==> config.mk <==
export PLATFORM = asap7
export DESIGN_NAME = mux_arbiter
export DESIGN_NICKNAME = d
export VERILOG_FILES = /design/src/rtl/mux_arbiter.sv
export SDC_FILE = /design/constraint.sdc
export NUM_CORES = 1
export LEC_CHECK = 0
export ABC_AREA = 1
export BUFFER_PORTS_ARGS = -buffer_cell BUFx2_ASAP7_75t_R
export CAP_MARGIN = 20
export CORE_AREA = 2 2 10.5 8.6
export CORNER = TC
export DETAILED_ROUTE_END_ITERATION = 8
export DIE_AREA = 0 0 12.5 10.6
export SYNTH_ARGS = -nofsm -noshare
export SYNTH_HDL_FRONTEND = slang
export SYNTH_SLANG_ARGS = --single-unit
==> constraint.sdc <==
# times in ps, capacitances in fF
create_clock -name clk -period 250 [get_ports clk]
set_input_delay 12.5 -clock clk [delete_from_list [all_inputs] [get_ports clk]]
set_output_delay 12.5 -clock clk [all_outputs]
set_load 5 [all_outputs]
==> src/rtl/mux_arbiter.sv <==
// Round-robin arbiter for a shared N:1 mux tree: grants one requester at a time,
// bounds each ownership at MAX_HOLD cycles and inserts one dead cycle between owners.
module mux_arbiter #(
  parameter int N        = 4,
  parameter int SELW     = 2,
  parameter int MAX_HOLD = 8
) (
  input  logic            clk,
  input  logic            reset_n,
  input  logic [N-1:0]    req,
  input  logic            done,
  output logic [N-1:0]    gnt,
  output logic [SELW-1:0] sel,
  output logic            busy,
  output logic            timeout
);

  localparam int CW = $clog2(MAX_HOLD);

  typedef enum logic [1:0] {IDLE, OWN, GAP} state_t;

  state_t          state;
  logic [CW-1:0]   cnt;
  logic [SELW-1:0] ptr;
  logic            any_req;
  logic [SELW-1:0] win;
  logic            rel_norm;
  logic            rel_lim;
  logic [SELW-1:0] ptr_next;

  // Lowest set bit at or above ptr wins; otherwise wrap to the lowest set bit overall.
  always_comb begin
    any_req = 1'b0;
    win     = '0;
    for (int i = N - 1; i >= 0; i--) begin
      if (req[i]) begin
        any_req = 1'b1;
        win     = SELW'(i);
      end
    end
    for (int i = N - 1; i >= 0; i--) begin
      if (req[i] && (i >= int'(ptr))) begin
        win = SELW'(i);
      end
    end
  end

  assign rel_norm = done | ~req[sel];
  assign rel_lim  = (cnt == CW'(MAX_HOLD - 1));
  assign ptr_next = (sel == SELW'(N - 1)) ? '0 : sel + 1'b1;

  // A limit release coinciding with done or a req drop is reported as a normal release.
  always_ff @(posedge clk or negedge reset_n) begin
    if (!reset_n) begin
      state   <= IDLE;
      gnt     <= '0;
      sel     <= '0;
      busy    <= 1'b0;
      timeout <= 1'b0;
      cnt     <= '0;
      ptr     <= '0;
    end else begin
      timeout <= 1'b0;
      case (state)
        IDLE, GAP: begin
          if (any_req) begin
            state <= OWN;
            gnt   <= {{(N-1){1'b0}}, 1'b1} << win;
            sel   <= win;
            busy  <= 1'b1;
            cnt   <= '0;
          end else begin
            state <= IDLE;
          end
        end
        OWN: begin
          if (rel_norm || rel_lim) begin
            state   <= GAP;
            gnt     <= '0;
            busy    <= 1'b0;
            ptr     <= ptr_next;
            timeout <= rel_lim & ~rel_norm;
          end else begin
            cnt <= cnt + 1'b1;
          end
        end
        default: begin
          state <= IDLE;
          gnt   <= '0;
          busy  <= 1'b0;
        end
      endcase
    end
  end

endmodule

==> results of run 1 <==
stage by stage:
stage	cell area, um2	utilization	power, mW	setup WS, ps	hold slack [ps]
after floorplan	16.3	-	0.398	18.9	-8.66
after global placement	18.7	0.358	0.438	18.7	21.4
after detailed placement	18.7	0.358	0.441	16.1	22.4
after CTS	19.2	0.368	0.481	13.0	3.27
after global routing	19.2	0.368	0.496	3.46	1.19
final	19.2	0.368	0.474	13.9	4.64
power by group through the flow:
| stage | logic, mW | clock network, mW | registers (mW) |
|---|---|---|---|
| 2_1_floorplan | 0.266 | 0 | 0.132 |
| 3_3_place_gp | 0.306 | 0 | 0.132 |
| 3_5_place_dp | 0.308 | 0 | 0.133 |
| 4_1_cts | 0.310 | 0.0406 | 0.130 |
| 5_1_grt | 0.322 | 0.0424 | 0.132 |
| 6_report | 0.306 | 0.0381 | 0.130 |
worst reg2reg max path, delay by kind of cell (launching register included):
kind / cells / stage delay, ps
AO/OA/AOI/OAI: 2 / 56
buffers and inverters: 2 / 42
flip-flops: 1 / 63
AND/OR/NAND/NOR: 4 / 59
flip-flops by register name, indices dropped and copies added (netlist names):
register / count
busy: 1
cnt: 3
gnt: 4
ptr: 2
sel: 2
state: 2
timeout: 1
worst paths after layout:
kind / to / slack [ps] / cells past startpoint
setup / recovery: gnt[0] / 14 / 8
hold / removal: timeout / 5 / 3
setup reg to reg: gnt[0] / 14 / 8
hold reg to reg: gnt[3] / 55 / 1
max in group asynchronous: ptr[1] / 210 / 4
min in group asynchronous: gnt[1] / 16 / 4
cells by family after synthesis:
family | share of synthesized area
xor gates and xnor gates | 0.0204
buffers and inverters | 0.110
and+or+nand+nor | 0.303
DFF | 0.362
AOI/OAI and AO/OA | 0.202
other | 0.00279
what timing repair did:
| item | in CTS | in global routing |
|---|---|---|
| gates resized for setup | 0 | 0 |
| endpoints found under the hold margin | 15 | 0 |
| hold buffers | 3 | 0 |
| setup buffers | 0 | 0 |
area by class of cell:
cell class / count / area share
Multi-Input combinational cell: 78 / 0.428
Sequential cell: 15 / 0.296
Timing Repair Buffer: 21 / 0.0887
Tap cell: 46 / 0.0697
Inverter: 25 / 0.0682
Tie cell: 15 / 0.0341
Clock buffer: 4 / 0.0152
cells in the mapped netlist:
cell | n | area share
INVx4 | 1 | 0.0056
XNOR2x2 | 1 | 0.010
DFFASRHQNx1 | 15 | 0.36
INVx2 | 2 | 0.0074
AOI21x1 | 9 | 0.067
TIEHIx1 | 1 | 0.0028
NOR3x1 | 2 | 0.020
AO21x1 | 3 | 0.017
BUFx12f | 1 | 0.017
NAND2x1 | 22 | 0.12
XOR2x2 | 1 | 0.010
AND2x4 | 3 | 0.028
INVx11 | 1 | 0.012
INVx1 | 21 | 0.059
OA21x2 | 1 | 0.0065
BUFx6f | 1 | 0.0093
OAI21x1 | 15 | 0.11
NOR2x2 | 4 | 0.037
AND3x1 | 1 | 0.0056
AND2x2 | 4 | 0.022
NOR2x1 | 12 | 0.067
layer usage:
| layer | GRT usage | vias to the layer above | wire length, um | share of wire |
|---|---|---|---|---|
| M5 | 0.00845 | 0 | 12 | 0.044 |
| M3 | 0.0493 | 39 | 125 | 0.46 |
| M4 | 0.0150 | 12 | 21 | 0.077 |
| M2 | 0.0591 | 534 | 113 | 0.42 |
| M6 | 0 | 0 | 0 | 0 |
| M7 | 0 | - | 0 | 0 |
| M1 | - | 424 | - | - |
==> out/qor.txt, run 1 <==
Status = finished, final reports clean
Slew headroom = 0.789
Maximum capacitance violations = 0
Worst Path Max Fanout = 8
Nets = 166
Area Growth Syn to Fin = 22.6%
Die Y = 10.6 um
Via count = 1009
Slowest CP cell = DFFASRHQNx1
WL final = 272 um
RePlAce Congestion = 0.517
H-tree depth = 1
Worst hold-check path type = input pin to flop
DR iter-0 viols = 11
Sequential share of power = 0.275
DRC Markers = 0
Row count = 23
Mapped Area = 15.7 um2
Total congestion overflow = 0
Part of the power in combinational logic = 0.645
PD cells = 24700 nW/um2
Fin crit period = 236 ps
Synth Area per Inst = 0.130 um2
Max stage delay on crit path = 63 ps
Worst EP required = 277 ps
Clk slew on worst S/H paths = 27 ps
Pin count of the biggest net entering global routing = 16
Ports = 15
Min-delay src = done
Vias in the first global route = 964
Antenna Violating Nets Remaining = 0
Period utilisation layout = 0.944
Sw frac = 0.501
Worst-Skew Late Latency = 43 ps
Crit-path leading delay family = flip-flops
Cell mode on critical path = NAND2x1
NetSw = 0.238 mW
Chip Width = 12.5 um
Register area share after synthesis = 0.362
Final non-filler cell total = 204
RR Startpoint = sel[0]
Internal Power = 0.237 mW
Wire per inst = 1.33 um
Worst VDD drop = 7080 uV
Unique masters post-synth = 21
Most common cell after layout, fill and taps aside = NAND2x1
ANT cells = 0
Num CTS Buffers = 3
Gate Count Post-Synth = 121
Pleak = 12.3 nW
Part of the power in the clock network = 0.080
CTS root buf = BUFx2
Most frequent cells in the layout = NAND2x1 (22), INVx1 (21), BUFx2 (21)
Final hold vios = 0
Crit start category = flop
CP Launch Point = sel[0]
Final HPWL DP = 240 um
Starting Density = 0.300
Multi-input gate area = 8.24 um2
FMAX = 4240 MHz
Clk buf depth = 2
CTS tree = done
Length of the first detailed-routing pass in iterations = 3
First-pass GRT wire length = 442 um
Fin Setup TNS = 0 ps
Critical path type = flop to flop
Cells along the critical path = BUFx6f, INVx11, NAND2x1, NAND2x1, AOI21x1, AOI21x1, NAND2x1, NAND2x1
Die area = 133 um2
RSZ-0062 raised after global routing = false
FF+latch area = 5.69 um2
Yosys warning count = 1
Crit end category = flop
Finish-stage setup viols = 0
Fill cells = 265
Sink Count = 15
Least-Margin Pin Slew = 67.5 ps
CP bufs+invs = 2
GRT Total Usage = 0.0269
Worst EP arrival = 263 ps
Final number of max-transition violations = 0
Core Box Area = 52.3 um2
Clock Skews = 3.68 ps
Via/cell ratio = 4.95
Placed Cells = 197
I/O Buffers = 14
Layout cell share with drive strength beyond 1 = 0.272
Yosys reg bits = 15
Note: power is estimated with default switching activity, not from simulation.
==> run 2, diff against run 1 <==
--- a/config.mk
+++ b/config.mk
@@ -6,12 +6,12 @@
 export NUM_CORES = 1
 export LEC_CHECK = 0
 export ABC_AREA = 1
-export BUFFER_PORTS_ARGS = -buffer_cell BUFx2_ASAP7_75t_R
 export CAP_MARGIN = 20
 export CORE_AREA = 2 2 10.5 8.6
 export CORNER = TC
 export DETAILED_ROUTE_END_ITERATION = 8
 export DIE_AREA = 0 0 12.5 10.6
+export DONT_BUFFER_PORTS = 1
 export SYNTH_ARGS = -nofsm -noshare
 export SYNTH_HDL_FRONTEND = slang
 export SYNTH_SLANG_ARGS = --single-unit
==> run 2 against run 1 <==
Compared with the run above: sequential share of layout area grew 1.2 points; global-route usage is 0.081 points higher; flip-flop and latch count stayed put; worst hold slack got worse by 2.2 ps; via count decreased by 0.69%; highest routed layer unchanged; die area unchanged; critical path depth decreased by 1; clock power up 3%; register-to-register slack about the same.
==> out/qor.txt, run 2 (synthesis gave the netlist of run 1 again) <==
Status = finished, final reports clean
Antenna Violating Nets Remaining = 0
Slew headroom = 0.795
Final hold vios = 0
Critical path type = flop to flop
DRC Markers = 0
Period utilisation layout = 0.942
Fill cells = 266
Largest regs = gnt: 4 flops, cnt: 3 flops
Post-CTS Resized = 0
RSZ-0062 raised after global routing = false
Finish-stage setup viols = 0
Length of the first detailed-routing pass in iterations = 2
Num CTS Buffers = 3
Final HPWL DP = 240 um
Crit start category = flop
ANT cells = 0
Least-Margin Pin Slew = 65.6 ps
Worst EP arrival = 262 ps
RR Startpoint = ptr[1]
Worst VDD drop = 6720 uV
Area Growth Syn to Fin = 17.8%
Fin Setup TNS = 0 ps
Max reg flops = 4
Core Box Area = 52.3 um2
Chip Width = 12.5 um
CP Launch Point = ptr[1]
Ports = 15
FMAX = 4250 MHz
Reg2Reg Capture Point = gnt[0]
Via count = 1002
Die area = 133 um2
Cell mode on critical path = NAND2x1
Nets = 156
CTS tree = done
CP endpoint = gnt[0]
PD cells = 24900 nW/um2
Fin crit period = 235 ps
Clk buf depth = 2
Via/cell ratio = 5.16
Reg2reg setup slack = 15 ps
Final number of max-transition violations = 0
Maximum capacitance violations = 0
Most frequent cells in the layout = NAND2x1 (22), INVx1 (21), OAI21x1 (15), DFFASRHQNx1 (15), TIEHIx1 (15)
Clk slew on worst S/H paths = 27 ps
Pleak = 11.4 nW
First-pass GRT wire length = 469 um
Starting Density = 0.300
Final core occ = 0.353
Register-to-Register Path Depth = 7
H-tree depth = 1
RePlAce Congestion = 0.506
WL final = 279 um
GRT Total Usage = 0.0277
Clock Skews = 2.89 ps
Worst-Skew Late Latency = 43 ps
Pin count of the biggest net entering global routing = 16
Worst hold-check path type = input pin to asynchronous set/reset pin
Wire per inst = 1.44 um
Crit end category = flop
Cells along the critical path = AND3x1, INVx1, NAND2x1, NOR2x1, NOR2x1, NAND2x1, NAND2x1
Most common cell after layout, fill and taps aside = NAND2x1
Die Y = 10.6 um
Row count = 23
Sink Count = 15
DR iter-0 viols = 21
Vias in the first global route = 943
Worst EP required = 277 ps
Most flop-heavy register = gnt
Layout cell share with drive strength beyond 1 = 0.223
Total congestion overflow = 0
CTS root buf = BUFx2
Worst Path Max Fanout = 4
I/O Buffers = 0
Slowest CP cell = DFFASRHQNx1
Max stage delay on crit path = 75 ps
## run 2: cell types whose count changed in the layout (fill, tap and decap cells not counted)
cell,delta
BUFx2,-12
BUFx3,+3
BUFx6f,-1
## run 2: worst min-delay path by stage
stage | endpoint | cells past startpoint
final | sel[1] | 3
after global routing | sel[0] | 3
after CTS | sel[0] | 3
after detailed placement | busy | 0
after global placement | busy | 0
after floorplan | busy | 0
## run 2: area by class of cell
class	instances	area (um2)	share of cell area
multi-input cells	78	8.24	0.446
tie cells	15	0.656	0.0355
flip-flops and latches	15	5.69	0.308
well taps	46	1.34	0.0726
clock buffers	4	0.292	0.0158
inverters	25	1.31	0.0710
repair buffers	11	0.948	0.0513
## run 2: routing by layer
metal | global-route usage | up-vias | wire length, um
M6 | 0 | 0 | 0
M5 | 0.00532 | 0 | 12
M1 | - | 404 | -
M4 | 0.0150 | 12 | 22
M2 | 0.0670 | 545 | 126
M3 | 0.0484 | 41 | 118
M7 | 0 | - | 0
## run 2: repair_timing
item,4_1_cts,5_1_grt
setup endpoints to repair,0,1
hold buffers,5,0
setup buffers,0,1
endpoints found under the hold margin,23,0
## run 2: metrics by stage
| stage | setup slack (ps) | hold slack [ps] | power (mW) | cells | cell area, um2 |
|---|---|---|---|---|---|
| final | 14.6 | 2.43 | 0.461 | 194 | 18.5 |
| after floorplan | 18.9 | -8.66 | 0.398 | 135 | 16.3 |
| after global routing | 0.499 | 3.67 | 0.483 | 194 | 18.5 |
| after global placement | 14.5 | -8.22 | 0.419 | 184 | 17.7 |
| after CTS | 7.10 | 3.81 | 0.463 | 193 | 18.4 |
| after detailed placement | 10.8 | -8.22 | 0.422 | 184 | 17.7 |
## run 2: critical path: cells and delay by family, from the launching register on
kind	cells	cell delay [ps]
simple gates	6	128
flops	1	75
buf+inv	1	14
## run 2: power breakdown
| group | internal (mW) | switching, mW | leakage (nW) |
|---|---|---|---|
| Combinational | 0.104 | 0.183 | 8.74 |
| Clock | 0.0163 | 0.0228 | 0.273 |
| Sequential | 0.106 | 0.0280 | 2.42 |
| Total | 0.226 | 0.234 | 11.4 |
==> run 3, diff against run 2 <==
--- a/config.mk
+++ b/config.mk
@@ -7,11 +7,12 @@
 export LEC_CHECK = 0
 export ABC_AREA = 1
 export CAP_MARGIN = 20
-export CORE_AREA = 2 2 10.5 8.6
+export CORE_AREA = 2 2 8.6 7.2
 export CORNER = TC
 export DETAILED_ROUTE_END_ITERATION = 8
-export DIE_AREA = 0 0 12.5 10.6
+export DIE_AREA = 0 0 10.6 9.2
 export DONT_BUFFER_PORTS = 1
+export PLACE_DENSITY = 0.66
 export SYNTH_ARGS = -nofsm -noshare
 export SYNTH_HDL_FRONTEND = slang
 export SYNTH_SLANG_ARGS = --single-unit
==> constraint.sdc (replaced) <==
# times in ps, capacitances in fF
create_clock -name clk -period 248 [get_ports clk]
set_input_delay 12.4 -clock clk [delete_from_list [all_inputs] [get_ports clk]]
set_output_delay 12.4 -clock clk [all_outputs]
set_load 5 [all_outputs]
==> run 3 against run 2 <==
Compared with the run above: sequential power about the same; setup slack got worse by 3.4 ps; non-clock buffer count increased by 2; flip-flop and latch count unchanged; via count decreased by 1.2%; largest power group unchanged; design area decreased by 0.63%; count of clock-buffer cells in the layout unchanged; routed wire length decreased by 1.8%; cell count decreased by 4.1%; power increased by 2.0%; critical path depth unchanged.
==> out/qor.txt, run 3 (synthesis gave the netlist of run 1 again) <==
Finish-stage setup viols = 0
Worst hold-check path type = input pin to asynchronous set/reset pin
Fill cells = 179
CP bufs+invs = 1
I/O Buffers = 0
FF+latch area = 5.69 um2
Reg2reg setup slack = 11 ps
Clock Skews = 3.25 ps
WL final = 274 um
Via/cell ratio = 5.32
Pleak = 11.7 nW
Max reg flops = 4
Critical path type = flop to flop
Num CTS Buffers = 3
RR Startpoint = sel[0]
CTS root buf = BUFx2
Most frequent cells in the layout = NAND2x1 (22), INVx1 (21), OAI21x1 (15), DFFASRHQNx1 (15), TIEHIx1 (15)
Slew headroom = 0.792
Worst VDD drop = 4860 uV
PD cells = 25600 nW/um2
Ports = 15
Clk slew on worst S/H paths = 26 ps
CTS tree = done
Crit end category = flop
Core Box Area = 31.8 um2
Fin Setup TNS = 0 ps
Maximum capacitance violations = 0
Cells along the critical path = BUFx6f, AND2x2, OAI21x1, AOI21x1, AOI21x1, NAND2x1, NAND2x1
Reg2Reg Capture Point = gnt[0]
Final hold vios = 0
Area Growth Syn to Fin = 17.0%
H-tree depth = 1
Largest regs = gnt: 4 flops, cnt: 3 flops
GRT Total Usage = 0.0359
Final HPWL DP = 238 um
Row count = 18
Worst EP required = 273 ps
Post-CTS Resized = 0
Sink Count = 15
Clk buf depth = 2
Most common cell after layout, fill and taps aside = NAND2x1
First-pass GRT wire length = 449 um
Vias in the first global route = 976
Crit-path leading delay family = compound AO/OA/AOI/OAI gates
Least-Margin Pin Slew = 66.5 ps
FMAX = 4220 MHz
Via count = 990
Crit start category = flop
Antenna Violating Nets Remaining = 0
Nets = 158
Multi-input gate area = 8.24 um2
Final number of max-transition violations = 0
Most flop-heavy register = gnt
Length of the first detailed-routing pass in iterations = 3
Wire per inst = 1.47 um
Instance count on the critical path = 7
Register-to-Register Path Depth = 7
Chip Width = 10.6 um
Fin crit period = 237 ps
Die area = 97.5 um2
Die Y = 9.20 um
Total congestion overflow = 0
Max stage delay on crit path = 63 ps
Layout cell share with drive strength beyond 1 = 0.233
Worst EP arrival = 262 ps
Period utilisation layout = 0.955
Hold Slack = 1.86 ps
Worst Path Max Fanout = 8
DRC Markers = 0
DR iter-0 viols = 10
Slowest CP cell = DFFASRHQNx1
Pin count of the biggest net entering global routing = 16
RSZ-0062 raised after global routing = false
Worst-Skew Late Latency = 43 ps
Starting Density = 0.494
RePlAce Congestion = 0.504
Status = finished, final reports clean
ANT cells = 0
[run 3: how the worst max path moves through the flow]
stage / startpoint / end / slack, ps
2_1_floorplan: sel[0] / gnt[0] / 17
3_3_place_gp: sel[0] / gnt[0] / 17
3_5_place_dp: sel[0] / gnt[0] / 12
4_1_cts: sel[0] / gnt[0] / 8
5_1_grt: sel[0] / gnt[0] / 0.03
6_report: sel[0] / gnt[0] / 11
[run 3: worst register-to-register path, delay by kind of cell, from the launching register on]
family	cells	stage delay (ps)
and+or+nand+nor	3	55
buffers and inverters	1	30
DFF	1	63
AOI/OAI and AO/OA	3	71
[run 3: per-stage QoR]
stage          setup WS, ps  instance area, um2   util  std cells  power, mW
6_report               11.1                18.4  0.578        186      0.470
5_1_grt              0.0283                18.4  0.578        186      0.491
4_1_cts                8.33                18.3  0.575        185      0.473
3_5_place_dp           12.1                17.6  0.555        176      0.431
3_3_place_gp           16.7                17.6  0.555        176      0.428
2_1_floorplan          16.9                16.3      -        135      0.401
[run 3: cell type report]
type,count,share of cell area
clock buffer,4,0.0159
inverter,25,0.0715
multi-input combinational,78,0.449
sequential,15,0.310
tap,36,0.0572
tie,15,0.0357
timing repair buffer,13,0.0612
[run 3: power breakdown]
part / switching (mW) / leakage, nW / internal (mW)
Combinational: 0.187 / 8.99 / 0.110
Sequential: 0.0286 / 2.42 / 0.107
Clock: 0.0215 / 0.273 / 0.0164
[run 3: routing by layer]
layer	vias up	GRT usage	routed length, um
M7	-	0	0
M6	0	0	0
M5	0	0.0134	14
M4	17	0.0158	15
M3	31	0.0684	128
M2	534	0.0783	115
M1	408	-	-
[run 3: repair_timing]
item,4_1_cts,5_1_grt
hold buffers,5,0
setup endpoints to repair,0,1
endpoints found under the hold margin,23,0
setup buffers,0,1
